===== config.mk =====
export PLATFORM = ihp-sg13g2
export DESIGN_NAME = cmp_operand_sequencer
export DESIGN_NICKNAME = d
export VERILOG_FILES = /design/src/rtl/cmp_operand_sequencer.sv
export SDC_FILE = /design/constraint.sdc
export NUM_CORES = 1
export LEC_CHECK = 0
export BUFFER_PORTS_ARGS = -buffer_cell sg13g2_buf_2
export CAP_MARGIN = 30
export CORE_MARGIN = 24
export CORE_UTILIZATION = 30
export CTS_CLUSTER_DIAMETER = 50
export DETAILED_ROUTE_END_ITERATION = 8
export PLACE_DENSITY = 0.6
export SYNTH_ARGS = -nofsm -noshare
export SYNTH_HDL_FRONTEND = slang
export SYNTH_SLANG_ARGS = --single-unit

===== constraint.sdc =====
create_clock -name clk -period 1.2 [get_ports clk]
set_input_delay 0.12 -clock clk [delete_from_list [all_inputs] [get_ports clk]]
set_output_delay 0.12 -clock clk [all_outputs]
set_load 0.1 [all_outputs]

===== src/rtl/cmp_operand_sequencer.sv =====
// Operand sequencer for the 4-bit comparator bank: debounces the load key, captures x then y
// from the switches, pulses the comparator enable for one cycle and latches the returned flags.
module cmp_operand_sequencer #(
   parameter int WIDTH           = 4,
   parameter int DEBOUNCE_CYCLES = 250000,
   parameter int CNT_W           = 8
) (
   input  logic             clk,
   input  logic             rst_n,
   input  logic [WIDTH-1:0] sw,
   input  logic             key_load_n,
   output logic [WIDTH-1:0] x_out,
   output logic [WIDTH-1:0] y_out,
   output logic             cmp_en,
   input  logic             eq_in,
   input  logic             gt_in,
   input  logic             lt_in,
   output logic [1:0]       state_out,
   output logic             res_eq,
   output logic             res_gt,
   output logic             res_lt,
   output logic             res_valid,
   output logic             err,
   output logic [CNT_W-1:0] cmp_count
);

   localparam int DB_W = $clog2(DEBOUNCE_CYCLES + 1);

   typedef enum logic [1:0] {
      LOAD_X  = 2'b00,
      LOAD_Y  = 2'b01,
      COMPARE = 2'b10,
      SHOW    = 2'b11
   } state_t;

   state_t            state_q, state_d;
   logic              sync1_q, sync1_d;
   logic              sync2_q, sync2_d;
   logic              deb_q, deb_d;
   logic [DB_W-1:0]   deb_cnt_q, deb_cnt_d;
   logic              press_q, press_d;
   logic [WIDTH-1:0]  x_q, x_d;
   logic [WIDTH-1:0]  y_q, y_d;
   logic              res_eq_q, res_eq_d;
   logic              res_gt_q, res_gt_d;
   logic              res_lt_q, res_lt_d;
   logic              res_valid_q, res_valid_d;
   logic              err_q, err_d;
   logic [CNT_W-1:0]  cnt_q, cnt_d;
   logic [1:0]        flag_sum;

   always_ff @(posedge clk) begin
      if (!rst_n) begin
         state_q     <= LOAD_X;
         sync1_q     <= 1'b1;
         sync2_q     <= 1'b1;
         deb_q       <= 1'b1;
         deb_cnt_q   <= '0;
         press_q     <= 1'b0;
         x_q         <= '0;
         y_q         <= '0;
         res_eq_q    <= 1'b0;
         res_gt_q    <= 1'b0;
         res_lt_q    <= 1'b0;
         res_valid_q <= 1'b0;
         err_q       <= 1'b0;
         cnt_q       <= '0;
      end else begin
         state_q     <= state_d;
         sync1_q     <= sync1_d;
         sync2_q     <= sync2_d;
         deb_q       <= deb_d;
         deb_cnt_q   <= deb_cnt_d;
         press_q     <= press_d;
         x_q         <= x_d;
         y_q         <= y_d;
         res_eq_q    <= res_eq_d;
         res_gt_q    <= res_gt_d;
         res_lt_q    <= res_lt_d;
         res_valid_q <= res_valid_d;
         err_q       <= err_d;
         cnt_q       <= cnt_d;
      end
   end

   // Key conditioning: the debounced level only moves after a full run of disagreeing samples.
   always_comb begin
      sync1_d   = key_load_n;
      sync2_d   = sync1_q;
      deb_d     = deb_q;
      deb_cnt_d = '0;
      if (sync2_q != deb_q) begin
         if (deb_cnt_q == DB_W'(DEBOUNCE_CYCLES - 1)) begin
            deb_d = sync2_q;
         end else begin
            deb_cnt_d = deb_cnt_q + DB_W'(1);
         end
      end
      press_d = deb_q & ~deb_d;
   end

   assign flag_sum = {1'b0, eq_in} + {1'b0, gt_in} + {1'b0, lt_in};

   always_comb begin
      state_d     = state_q;
      x_d         = x_q;
      y_d         = y_q;
      res_eq_d    = res_eq_q;
      res_gt_d    = res_gt_q;
      res_lt_d    = res_lt_q;
      res_valid_d = res_valid_q;
      err_d       = err_q;
      cnt_d       = cnt_q;
      unique case (state_q)
         LOAD_X: begin
            if (press_q) begin
               x_d     = sw;
               state_d = LOAD_Y;
            end
         end
         LOAD_Y: begin
            if (press_q) begin
               y_d     = sw;
               state_d = COMPARE;
            end
         end
         COMPARE: begin
            // A press landing here is dropped on purpose.
            res_eq_d    = eq_in;
            res_gt_d    = gt_in;
            res_lt_d    = lt_in;
            res_valid_d = 1'b1;
            err_d       = (flag_sum != 2'd1);
            if (cnt_q != {CNT_W{1'b1}}) cnt_d = cnt_q + CNT_W'(1);
            state_d     = SHOW;
         end
         SHOW: begin
            if (press_q) begin
               x_d         = sw;
               res_valid_d = 1'b0;
               state_d     = LOAD_Y;
            end
         end
         default: state_d = LOAD_X;
      endcase
   end

   assign cmp_en    = (state_q == COMPARE);
   assign state_out = state_q;
   assign x_out     = x_q;
   assign y_out     = y_q;
   assign res_eq    = res_eq_q;
   assign res_gt    = res_gt_q;
   assign res_lt    = res_lt_q;
   assign res_valid = res_valid_q;
   assign err       = err_q;
   assign cmp_count = cnt_q;

endmodule


===== ihp-sg13g2_excerpts/config.mk =====
# Some lines of ihp-sg13g2/config.mk
# A value set with ?= is a default, which the design's own settings replace.
export DONT_USE_CELLS += \
sg13g2_lgcp_1 \
sg13g2_sighold \
sg13g2_slgcp_1 \
sg13g2_dfrbp_2
export IO_PLACER_V ?= Metal2
export IO_PLACER_H ?= Metal3
export MIN_ROUTING_LAYER    ?= Metal2
export MAX_ROUTING_LAYER    ?= Metal5

===== ihp-sg13g2_excerpts/tech.lef =====
# Some lines of ihp-sg13g2/lef/sg13g2_tech.lef
LAYER Metal2
  TYPE ROUTING ;
  DIRECTION VERTICAL ;
  PITCH 0.48 ;
  WIDTH 0.20 ;
END Metal2
LAYER Metal3
  TYPE ROUTING ;
  DIRECTION HORIZONTAL ;
  PITCH 0.42 ;
  WIDTH 0.20 ;
END Metal3
LAYER Metal4
  TYPE ROUTING ;
  DIRECTION VERTICAL ;
  PITCH 0.48 ;
  WIDTH 0.20 ;
END Metal4
LAYER Metal5
  TYPE ROUTING ;
  DIRECTION HORIZONTAL ;
  PITCH 0.42 ;
  WIDTH 0.20 ;
END Metal5
# Some lines of ihp-sg13g2/lef/sg13g2_stdcell.lef
SITE CoreSite
  CLASS CORE ;
  SIZE 0.48 BY 3.78 ;
END CoreSite

===== ihp-sg13g2_excerpts/setRC.tcl =====
# Some lines of ihp-sg13g2/setRC.tcl
# Resistance in kohm and capacitance in pF, per um of wire. Final timing uses extracted values instead.
set_layer_rc -layer Metal2 -resistance 2.53519E-03 -capacitance 1.69121E-04
set_layer_rc -layer Metal3 -resistance 1.54329E-03 -capacitance 1.82832E-04
set_layer_rc -layer Metal4 -resistance 6.31424E-04 -capacitance 1.66454E-04
set_layer_rc -layer Metal5 -resistance 6.84051E-04 -capacitance 8.57431E-05
set_wire_rc -signal -resistance 2.07259E-03 -capacitance 1.73072E-04
set_wire_rc -clock -resistance 2.48603E-03 -capacitance 1.44812E-04

===== ihp-sg13g2_excerpts/cells.lib =====
/* Excerpt of the cell library that the flow read, with its values unchanged. It holds, for a
   selection of cell families, the type with the most instances after synthesis (run 1). It also
   covers part of the worst setup path after layout (run 1). Delay tables are given for some arcs of
   that path, cut to the rows and columns near its slews and loads. Of an arc's conditions, only
   those that set its delay on the path are kept. Everything else is left out. */
/* ihp-sg13g2/lib/sg13g2_stdcell_typ_1p20V_25C.lib */
library (sg13g2_stdcell_typ_1p20V_25C) {
  delay_model : table_lookup;
  capacitive_load_unit (1,pf);
  leakage_power_unit : "1pW";
  time_unit : "1ns";
  voltage_unit : "1V";
  input_threshold_pct_fall : 50;
  input_threshold_pct_rise : 50;
  nom_temperature : 25;
  nom_voltage : 1.2;
  output_threshold_pct_fall : 50;
  output_threshold_pct_rise : 50;
  slew_lower_threshold_pct_fall : 20;
  slew_lower_threshold_pct_rise : 20;
  slew_upper_threshold_pct_fall : 80;
  slew_upper_threshold_pct_rise : 80;
  operating_conditions (sg13g2_stdcell_typ_1p20V_25C) {
    process : 1;
    temperature : 25;
    voltage : 1.2;
  }
  lu_table_template (TIMING_DELAY_7x7ds1) {
    variable_1 : input_net_transition;
    variable_2 : total_output_net_capacitance;
  }
  cell (sg13g2_dfrbpq_1) {
    area : 48.9888;
    cell_leakage_power : 510.516;
    pin (Q) {
      direction : "output";
      function : "IQ";
      timing () {
        related_pin : "CLK";
        timing_sense : non_unate;
        timing_type : rising_edge;
        cell_rise (TIMING_DELAY_7x7ds1) {
          index_1 ("0.0186, 0.0966, 0.174");
          index_2 ("0.001, 0.0234, 0.039");
          values ( \
            "0.156312, 0.221556, 0.264872", \
            "0.193883, 0.259702, 0.303134", \
            "0.219552, 0.28525, 0.328671" \
          );
        }
      }
    }
    pin (CLK) {
      direction : "input";
      capacitance : 0.00276968;
      rise_capacitance : 0.00296935;
      fall_capacitance : 0.00253673;
    }
    pin (D) {
      direction : "input";
      capacitance : 0.00141962;
      rise_capacitance : 0.00140953;
      fall_capacitance : 0.00142972;
    }
    pin (RESET_B) {
      direction : "input";
      capacitance : 0.00508666;
      rise_capacitance : 0.00509659;
      fall_capacitance : 0.00507838;
    }
    ff (IQ,IQN) {
      clear : "RESET_B'";
      clocked_on : "CLK";
      next_state : "D";
    }
  }
  cell (sg13g2_inv_1) {
    area : 5.4432;
    cell_leakage_power : 63.0032;
    pin (Y) {
      direction : "output";
      function : "!(A)";
    }
    pin (A) {
      direction : "input";
      capacitance : 0.00286745;
      rise_capacitance : 0.0029192;
      fall_capacitance : 0.00281571;
    }
  }
  cell (sg13g2_mux2_1) {
    area : 18.144;
    pin (X) {
      direction : "output";
      function : "(!S*A0)+(S*A1)";
      timing () {
        related_pin : "S";
        timing_sense : negative_unate;
        timing_type : combinational;
        when : "(A0 * !A1)";
        cell_fall (TIMING_DELAY_7x7ds1) {
          index_1 ("0.0966, 0.174, 0.3294");
          index_2 ("0.001, 0.0234");
          values ( \
            "0.171992, 0.237997", \
            "0.193266, 0.259153", \
            "0.223782, 0.289763" \
          );
        }
      }
    }
    pin (A0) {
      direction : "input";
      capacitance : 0.00278055;
      rise_capacitance : 0.00282301;
      fall_capacitance : 0.00273808;
    }
    pin (A1) {
      direction : "input";
      capacitance : 0.00288461;
      rise_capacitance : 0.0029269;
      fall_capacitance : 0.00284232;
    }
    pin (S) {
      direction : "input";
      capacitance : 0.00505031;
      rise_capacitance : 0.00509659;
      fall_capacitance : 0.00500403;
    }
  }
  cell (sg13g2_nand2_1) {
    area : 7.2576;
    cell_leakage_power : 81.2456;
    pin (Y) {
      direction : "output";
      function : "!(A*B)";
    }
    pin (A) {
      direction : "input";
      capacitance : 0.00288593;
      rise_capacitance : 0.00292764;
      fall_capacitance : 0.00284422;
    }
    pin (B) {
      direction : "input";
      capacitance : 0.00297812;
      rise_capacitance : 0.00309603;
      fall_capacitance : 0.0028602;
    }
  }
  cell (sg13g2_nand4_1) {
    area : 10.8864;
    pin (Y) {
      direction : "output";
      function : "!(A*B*C*D)";
      timing () {
        related_pin : "C";
        timing_sense : negative_unate;
        timing_type : combinational;
        cell_fall (TIMING_DELAY_7x7ds1) {
          index_1 ("0.0186, 0.0966, 0.174");
          index_2 ("0.001, 0.0234");
          values ( \
            "0.0791897, 0.257114", \
            "0.10484, 0.287102", \
            "0.122763, 0.31317" \
          );
        }
      }
    }
    pin (A) {
      direction : "input";
      capacitance : 0.00287103;
      rise_capacitance : 0.00290247;
      fall_capacitance : 0.00283958;
    }
    pin (B) {
      direction : "input";
      capacitance : 0.00301034;
      rise_capacitance : 0.00310698;
      fall_capacitance : 0.00291369;
    }
    pin (C) {
      direction : "input";
      capacitance : 0.00302907;
      rise_capacitance : 0.00313842;
      fall_capacitance : 0.00291972;
    }
    pin (D) {
      direction : "input";
      capacitance : 0.00299934;
      rise_capacitance : 0.00312127;
      fall_capacitance : 0.00287742;
    }
  }
  cell (sg13g2_nor3_1) {
    area : 9.072;
    cell_leakage_power : 95.0841;
    pin (Y) {
      direction : "output";
      function : "!(A+B+C)";
    }
    pin (A) {
      direction : "input";
      capacitance : 0.00301098;
      rise_capacitance : 0.00297013;
      fall_capacitance : 0.00305182;
    }
    pin (B) {
      direction : "input";
      capacitance : 0.00302226;
      rise_capacitance : 0.00301265;
      fall_capacitance : 0.00303188;
    }
    pin (C) {
      direction : "input";
      capacitance : 0.00289876;
      rise_capacitance : 0.00297618;
      fall_capacitance : 0.00282134;
    }
  }
  cell (sg13g2_nor4_2) {
    area : 21.7728;
    pin (Y) {
      direction : "output";
      function : "!(A+B+C+D)";
      timing () {
        related_pin : "C";
        timing_sense : negative_unate;
        timing_type : combinational;
        cell_rise (TIMING_DELAY_7x7ds1) {
          index_1 ("0.0186, 0.0966, 0.174, 0.3294");
          index_2 ("0.001, 0.0468, 0.078");
          values ( \
            "0.0914896, 0.366506, 0.550948", \
            "0.115165, 0.392629, 0.577629", \
            "0.13108, 0.416917, 0.602156", \
            "0.153907, 0.466131, 0.653109" \
          );
        }
      }
    }
    pin (A) {
      direction : "input";
      capacitance : 0.00575888;
      rise_capacitance : 0.00569235;
      fall_capacitance : 0.0058254;
    }
    pin (B) {
      direction : "input";
      capacitance : 0.00571716;
      rise_capacitance : 0.00569981;
      fall_capacitance : 0.0057345;
    }
    pin (C) {
      direction : "input";
      capacitance : 0.00567206;
      rise_capacitance : 0.00570015;
      fall_capacitance : 0.00564397;
    }
    pin (D) {
      direction : "input";
      capacitance : 0.00553397;
      rise_capacitance : 0.00571868;
      fall_capacitance : 0.00534926;
    }
  }
}

# Use of the excerpt's cells after synthesis (run 1)

Cells by type:

| library cell                  | number | area of all instances (um^2) |
|---|---|---|
| dfrbpq_1                      | 45     | 2204.5 |
| nor3_1                        | 20     | 181.4 |
| nand2_1                       | 19     | 137.9 |
| inv_1                         | 14     | 76.2 |
| mux2_1                        | 10     | 181.4 |
| nand4_1                       | 4      | 43.5 |
| nor4_2                        | 2      | 43.5 |
| types not in the excerpt (21) | 115    | 1183.0 |
| all cells                     | 229    | 4051.6 |

# Slew, load and delay along the final worst setup path (run 1)

Loads are pin plus wire capacitance. Wire resistance can move a delay away from a plain table lookup.

Kind: register to register
Launch clock arrival: 0.2250 ns

Arcs:

| library cell | timing arc | transitions  | input wire delay (ns) | input transition (ns) | fanout | load capacitance (pF) | cell delay (ns) |
|---|---|---|---|---|---|---|---|
| dfrbpq_1     | CLK to Q   | rise to rise | 0.0000                | 0.0468                | 5      | 0.0238                | 0.2364 |
| nand4_1      | C to Y     | rise to fall | 0.0002                | 0.1026                | 2      | 0.0104                | 0.1826 |
| nor4_2       | C to Y     | fall to rise | 0.0001                | 0.1505                | 3      | 0.0152                | 0.2141 |
| mux2_1       | S to X     | rise to fall | 0.0001                | 0.1946                | 1      | 0.0083                | 0.2186 |
| nor4_2       | C to Y     | fall to rise | 0.0001                | 0.0486                | 1      | 0.0037                | 0.1166 |

Arrival time: 1.1939 ns
Data required time: 1.2871 ns
Slack: 0.0932 ns

==> impl_metrics.env, run 1 <==
export IMPL_synth_top_cell_area_share_pct=54.4
export IMPL_most_used_routing_layer="Metal2"
export IMPL_cellInternalPower_w=0.00234
export IMPL_vdd_ir_drop_max_mv=7.20
export IMPL_worst_path_bufs_invs=0
export IMPL_vias=1737
export IMPL_floorplan_core_area_um2=13200
export IMPL_status="complete, no violations"
export IMPL_antenna_diode_count=0
export IMPL_grt_pass1_wl_um=11000
export IMPL_crit_path_cell_trace="nand4_1, nor4_2, mux2_1, nor4_2"
export IMPL_grt_setup_unrepaired="no"
export IMPL_timing_final_ws_setup_ps=93.2
export IMPL_slew_viol_final=0
export IMPL_grt_max_degree=9
export IMPL_first_iter_violations=52
export IMPL_synth_top_area_cell="sg13g2_dfrbpq_1"
export IMPL_postPlaceCellArea_um2=4710
export IMPL_ioPinCount=34
export IMPL_post_synth_cell_area_avg_um2=17.7
export IMPL_use_metal2_pct=9.55
export IMPL_post_route_cells_drive_above_1_share_pct=19.1
export IMPL_yosys_cell_count_top_type="sg13g2_dfrbpq_1"
export IMPL_crit_type="reg2reg"
export IMPL_ctsRootBufferMaster="sg13g2_buf_4"
export IMPL_part_of_the_yosys_area_used_for_sequential_elements_pct=54.4
export IMPL_preCtsSetupSlack_ps=25.5
export IMPL_routed_via_density=5.26
export IMPL_via_count_of_the_first_global_routing_pass=1794
export IMPL_setup_viol_count_final=0
export IMPL_dieArea_um2=27000
export IMPL_timing_critical_path_to_type="register"
export IMPL_timing_reg2reg_worst_path_depth=4
export IMPL_global_route_usage_metal4_pct=0
export IMPL_cts_hold_buf=0
export IMPL_timing_final_crit_share_pct=92.2
export IMPL_route_final_wire_length_um=6850
export IMPL_worst_path_max_delay_cell="sg13g2_dfrbpq_1"
export IMPL_worst_max_slew_pin_slew_ps=268
export IMPL_seqPwrFrac_pct=74.4
export IMPL_cellPowerDensity_nw_per_um2=551
export IMPL_clkSinkCount=45
export IMPL_mapped_area_um2=4050
export IMPL_critPathArrivalTime_ps=1190
export IMPL_timing_rr_end="deb_cnt_q[16]$_SDFF_PP0_"
export IMPL_report_final_hold_viol_count=0
export IMPL_crit_path_start_kind="register"
export IMPL_antenna_violating_nets_post_route=0
export IMPL_power_switching_w=0.000368
export IMPL_time_the_final_worst_path_needs_with_i_o_delays_and_setup_ps=1110
export IMPL_worst_r2r_setup_slack_ps=90
export IMPL_cp_data_required_time_ps=1290
export IMPL_clkPwrFrac_pct=23.6
export IMPL_power_share_switching_pct=13.6
export IMPL_ctsHtreeMaxLevel=3
export IMPL_worst_path_dominant_cell_family="simple AND/OR/NAND/NOR gates"
export IMPL_area_delta_synth_final_pct=21.5
export IMPL_grt_antenna_before_repair=0
export IMPL_share_comb_of_total_power_pct=2.0
export IMPL_synth_yosys_warnings=1
export IMPL_hold_path_depth=2
export IMPL_postLayoutCellArea_um2=4920
export IMPL_tritoncts_num_buffers=9
export IMPL_yosys_most_used_dff="sg13g2_dfrbpq_1"
export IMPL_crit_fanout=5
export IMPL_total_iterations_of_the_first_detailed_routing_run=4
export IMPL_reg2reg_from="deb_cnt_q[9]$_SDFF_PP0_"
export IMPL_die_h_um=164
export IMPL_clk_pin_slew_ps=50
export IMPL_clock_skew_final_ps=4.11
export IMPL_hold_path_startpoint="key_load_n"
export IMPL_place_hpwl_um=5340
export IMPL_power_leakage_nw=528
export IMPL_cts_max_path_buffers=2
export IMPL_design_final_nets=336
export IMPL_route_detailed_drc=0
export IMPL_insertion_delay_ps=230
export IMPL_synth_cells_most_frequent="45 x sg13g2_dfrbpq_1, 20 x sg13g2_nor2_1, 20 x sg13g2_nor3_1"
export IMPL_netlist_top_cells_area="sg13g2_dfrbpq_1 54%, sg13g2_mux2_1 4.5%, sg13g2_nor3_1 4.5%"
export IMPL_cell_row_count=30
export IMPL_layout_filler_cells=851
export IMPL_gr_total_overflow=0
export IMPL_place_congestion=0.475
export IMPL_start_util_pct=30.8
export IMPL_hold_end="sync1_q$_SDFF_PN1_"
export IMPL_hold_class="in2reg"
export IMPL_total_of_flip_flops_plus_latches_after_synthesis=45
export IMPL_grt_metal3_usage_pct=5.41
export IMPL_grt_use_total_pct=3.62
export IMPL_synthesis_instances=229
export IMPL_timing_critical_path_slowest_cell_delay_ps=240
export IMPL_port_buffer_count=33
export IMPL_die_w_um=164
export IMPL_cts_tree="built"
export IMPL_floorplan_tapcells=0
export IMPL_setup_tns_final_ps=0
export IMPL_max_cap_viols=0
export IMPL_timing_fmax_mhz=903
export IMPL_synth_cell_type_count=28
export IMPL_max_fanout_violation_count=0
export IMPL_most_common_cell_on_crit_path="sg13g2_nor4_2"
export IMPL_relSlewSlack_pct=89.3
export IMPL_avgRoutedWirePerCell_um=20.8
==> flip-flops by register name, indices dropped and copies added (netlist names) <==
name and cells:
y_out 4, res_eq 1, err 1, res_valid 1
sync2_q 1, press_q 1, deb_cnt_q 18, deb_q 1
res_lt 1, x_out 4, res_gt 1, sync1_q 1
state_out 2, cmp_count 8
==> power groups by stage <==
stage / combinational [W] / sequential, W / clock, W
after floorplan: 0.0000319 / 0.00204 / 0
after global placement: 0.0000504 / 0.00204 / 0
after detailed placement: 0.0000508 / 0.00204 / 0
after CTS: 0.0000508 / 0.00202 / 0.000675
after global routing: 0.0000609 / 0.00201 / 0.000735
final: 0.0000530 / 0.00202 / 0.000640
==> placed cells by master, fill, tap and decap left out, drive strengths merged <==
master,count
nor2,21
nand2,20
nor3,20
and2,7
nand4,4
a21oi,12
or3,1
nor4,14
nor2b,2
nand3,4
xor2,8
buf,64
o21ai,10
dfrbpq,45
tiehi,45
nand3b,2
and4,4
nand2b,8
mux2,10
or2,1
xnor2,11
inv,17
==> cells by family after synthesis <==
logic type | synth area share [%]
buffers and inverters | 4.48
multiplexers | 4.48
flip-flops | 54.4
AND/OR/NAND/NOR | 24.7
XOR/XNOR | 6.81
AO/OA/AOI/OAI | 4.93
other | 0.179
==> worst register-to-register path, stage delays in order (launching register included) <==
cell             delay (ps)
sg13g2_dfrbpq_1         240
sg13g2_nand4_1          180
sg13g2_nor4_2           210
sg13g2_mux2_1           220
sg13g2_nor4_2           120
==> area by class of cell <==
cell class | instances | area, µm² | share of cell area [%]
inverters | 14 | 76.2 | 1.55
clock inverters | 3 | 16.3 | 0.332
multi-input cells | 159 | 1680 | 34.1
tie cells | 45 | 327 | 6.63
clock buffers | 12 | 152 | 3.10
repair buffers | 52 | 450 | 9.14
flip-flops and latches | 45 | 2220 | 45.1
==> worst max-delay path by stage <==
stage	start	end	slack, ps	cells after the start
2_1_floorplan	cmp_count[5]$_SDFFE_PN0P_	cmp_count[3]$_SDFFE_PN0P_	4	4
3_3_place_gp	deb_cnt_q[0]$_SDFF_PP0_	deb_cnt_q[4]$_SDFF_PP0_	110	5
3_5_place_dp	deb_cnt_q[2]$_SDFF_PP0_	deb_cnt_q[16]$_SDFF_PP0_	30	4
4_1_cts	deb_cnt_q[2]$_SDFF_PP0_	deb_cnt_q[16]$_SDFF_PP0_	3	4
5_1_grt	deb_cnt_q[4]$_SDFF_PP0_	deb_cnt_q[14]$_SDFF_PP0_	7	5
6_report	deb_cnt_q[9]$_SDFF_PP0_	deb_cnt_q[16]$_SDFF_PP0_	90	4
==> through the flow <==
stage / utilization (%) / instances / hold WS (ps) / power, W
2_1_floorplan: - / 273 / 217 / 0.00208
3_3_place_gp: 35.8 / 314 / 259 / 0.00209
3_5_place_dp: 35.8 / 314 / 268 / 0.00209
4_1_cts: 37.1 / 329 / 40.2 / 0.00274
5_1_grt: 37.4 / 330 / 29.1 / 0.00281
6_report: 37.4 / 330 / 52.7 / 0.00271
==> metal layers <==
| metal | share of wire, % | wire, µm |
|---|---|---|
| Metal2 | 57 | 3900 |
| Metal3 | 42 | 2870 |
| Metal4 | 1.3 | 86 |
| Metal5 | 0 | 0 |
==> what timing repair did <==
item,4_1_cts,5_1_grt
hold endpoints to repair,0,0
endpoints found under the setup margin,0,12
gates resized for setup,0,8
setup buffers,0,1
Power figures use the tool's default switching activity.
==> run 2, diff against run 1 <==
- ABC_CLOCK_PERIOD_IN_PS: not set -> 1020
- PLACE_DENSITY: 0.6 -> 0.55
- clock period: 1.2 -> 1.02 ns (I/O delays scaled with it)
==> run 2 against run 1 <==
Net effect:
- the run now ends with setup timing unresolved
- worst hold slack worse by 22 ps
- register-to-register slack got worse by 110 ps
- combinational power up 28%
- power increased by 19%
- clock power up 24%
- die area stayed put
- critical path type unchanged
- critical endpoint unchanged
- core utilization is 3.5 points higher
- non-clock buffer count up 29
- sequential cell count stayed put
==> impl_metrics.env, run 2 (synthesis gave the netlist of run 1 again) <==
export IMPL_layout_cells_non_filler=360
export IMPL_worst_r2r_setup_slack_ps=-20
export IMPL_ctsRootBufferMaster="sg13g2_buf_4"
export IMPL_crit_type="reg2reg"
export IMPL_hold_end="sync1_q$_SDFF_PN1_"
export IMPL_die_w_um=164
export IMPL_route_detailed_drc=0
export IMPL_time_the_final_worst_path_needs_with_i_o_delays_and_setup_ps=1040
export IMPL_ctsHtreeMaxLevel=3
export IMPL_place_congestion=0.479
export IMPL_violations="setup timing"
export IMPL_max_cap_viols=0
export IMPL_timing_reg2reg_worst_path_depth=4
export IMPL_grt_pass1_wl_um=11300
export IMPL_via_count_of_the_first_global_routing_pass=1846
export IMPL_cellPowerDensity_nw_per_um2=601
export IMPL_clkPwrFrac_pct=24.5
export IMPL_grt_antenna_before_repair=0
export IMPL_area_delta_synth_final_pct=32.9
export IMPL_top_library_cells_by_usage_in_the_layout_fill_and_taps_aside="45 x sg13g2_tiehi, 44 x sg13g2_buf_2, 35 x sg13g2_buf_1, 29 x sg13g2_dfrbpq_1, 20 x sg13g2_nor2_1"
export IMPL_place_hpwl_um=5400
export IMPL_first_iter_violations=57
export IMPL_floorplan_core_area_um2=13200
export IMPL_critPathArrivalTime_ps=1140
export IMPL_mostFrequentLayoutCell="sg13g2_tiehi"
export IMPL_layout_filler_cells=830
export IMPL_setup_viol_count_final=2
export IMPL_design_final_nets=365
export IMPL_gr_total_overflow=0
export IMPL_timing_final_ws_setup_ps=-18.4
export IMPL_antenna_diode_count=0
export IMPL_vdd_ir_drop_max_mv=4.64
export IMPL_timing_fmax_mhz=963
export IMPL_finish_utilization_pct=40.9
export IMPL_timing_rr_end="deb_cnt_q[16]$_SDFF_PP0_"
export IMPL_cellInternalPower_w=0.00277
export IMPL_timing_hold_ws_ps=30.8
export IMPL_dp_cells=337
export IMPL_p_total_w=0.00323
export IMPL_share_comb_of_total_power_pct=2.1
export IMPL_die_h_um=164
export IMPL_port_buffer_count=33
export IMPL_crit_fanout=3
export IMPL_worst_max_slew_pin_slew_ps=229
export IMPL_postLayoutCellArea_um2=5390
export IMPL_hold_path_startpoint="key_load_n"
export IMPL_clkSinkCount=45
export IMPL_grt_max_degree=9
export IMPL_timing_critical_path_to_type="register"
export IMPL_cp_data_required_time_ps=1120
export IMPL_route_final_wire_length_um=7280
export IMPL_tritoncts_num_buffers=9
export IMPL_cts_max_path_buffers=2
export IMPL_hold_path_depth=2
export IMPL_power_share_switching_pct=14.3
export IMPL_vias=1848
export IMPL_max_fanout_violation_count=0
export IMPL_post_route_cells_drive_above_1_share_pct=27.2
export IMPL_insertion_delay_ps=230
export IMPL_report_final_hold_viol_count=0
export IMPL_reg2reg_from="deb_cnt_q[0]$_SDFF_PP0_"
export IMPL_power_leakage_nw=508
export IMPL_grt_setup_unrepaired="yes"
export IMPL_grt_use_total_pct=3.75
export IMPL_cts_tree="built"
export IMPL_antenna_violating_nets_post_route=0
export IMPL_routed_via_density=5.13
export IMPL_total_iterations_of_the_first_detailed_routing_run=4
export IMPL_seqPwrFrac_pct=73.4
export IMPL_crit_path_start_kind="register"
export IMPL_status="complete, but fails checks"
export IMPL_registers_top_by_ff_count="deb_cnt_q"
export IMPL_hold_class="in2reg"
export IMPL_start_util_pct=30.8
export IMPL_dieArea_um2=27000
export IMPL_slew_viol_final=0
export IMPL_flip_flop_count_of_the_largest_register_after_layout=18
export IMPL_cell_row_count=30
export IMPL_power_switching_w=0.000462
export IMPL_clock_skew_final_ps=8.98
export IMPL_timing_final_crit_share_pct=102
export IMPL_relSlewSlack_pct=90.9
export IMPL_ioPinCount=34
export IMPL_avgRoutedWirePerCell_um=20.2
export IMPL_floorplan_tapcells=0
export IMPL_postPlaceCellArea_um2=4970
export IMPL_clk_pin_slew_ps=50
run 2: stage by stage:
stage               worst slack, ps  TNS [ps]
floorplan                      -137     -1600
detailed placement            -42.4      -327
global placement              -33.8      -212
finish                        -18.4     -26.9
CTS                           -18.9     -32.1
global route                   -113      -783
run 2: worst max-delay path, stage by stage, from the launching register on:
cell and delay, ps:
sg13g2_dfrbpq_2 200, sg13g2_nand4_1 150, sg13g2_nor4_2 260, sg13g2_mux2_1 210
sg13g2_nor4_1 90
run 2: what timing repair did:
item	in CTS	in global routing
cloned	0	0
pin swaps	1	5
endpoints found under the hold margin	0	0
setup buffers	3	4
gates resized for setup	13	20
hold buffers	0	0
setup endpoints to repair	18	19
run 2: power groups by stage:
stage / Clock, W / Sequential, W / Combinational (W)
after global placement: 0 / 0.00241 / 0.0000645
after detailed placement: 0 / 0.00241 / 0.0000646
after floorplan: 0 / 0.00241 / 0.0000376
after global routing: 0.000896 / 0.00237 / 0.0000794
after CTS: 0.000837 / 0.00237 / 0.0000650
final: 0.000792 / 0.00237 / 0.0000681
run 2: metal layers:
layer / up-vias / wire length (µm) / share of wire (%) / track usage, %
Metal4: 0 / 68 / 0.93 / 0
Metal2: 795 / 3880 / 53 / 9.29
Metal5: - / 0 / 0 / 0
Metal3: 19 / 3330 / 46 / 6.06
Metal1: 1034 / - / - / -
run 2: cell type report:
type                    instances  area, µm²  share of cell area, %
flip-flops and latches         45       2230                   41.5
inverters                      14       76.2                   1.42
repair buffers                 81        778                   14.5
clock buffers                  13        160                   2.96
clock inverters                 3       16.3                  0.303
tie cells                      45        327                   6.06
multi-input cells             159       1790                   33.3
run 2: worst max-delay path by stage:
| stage | depth (start not counted) | slack (ps) | startpoint | endpoint |
|---|---|---|---|---|
| floorplan | 5 | -140 | state_out[1]$_SDFFE_PN0P_ | x_out[0]$_SDFFE_PN0P_ |
| global placement | 5 | -30 | deb_cnt_q[0]$_SDFF_PP0_ | deb_cnt_q[11]$_SDFF_PP0_ |
| detailed placement | 5 | -40 | deb_cnt_q[0]$_SDFF_PP0_ | deb_cnt_q[11]$_SDFF_PP0_ |
| CTS | 4 | -20 | deb_cnt_q[5]$_SDFF_PP0_ | deb_cnt_q[16]$_SDFF_PP0_ |
| global route | 4 | -110 | deb_cnt_q[10]$_SDFF_PP0_ | deb_cnt_q[16]$_SDFF_PP0_ |
| finish | 4 | -20 | deb_cnt_q[0]$_SDFF_PP0_ | deb_cnt_q[16]$_SDFF_PP0_ |
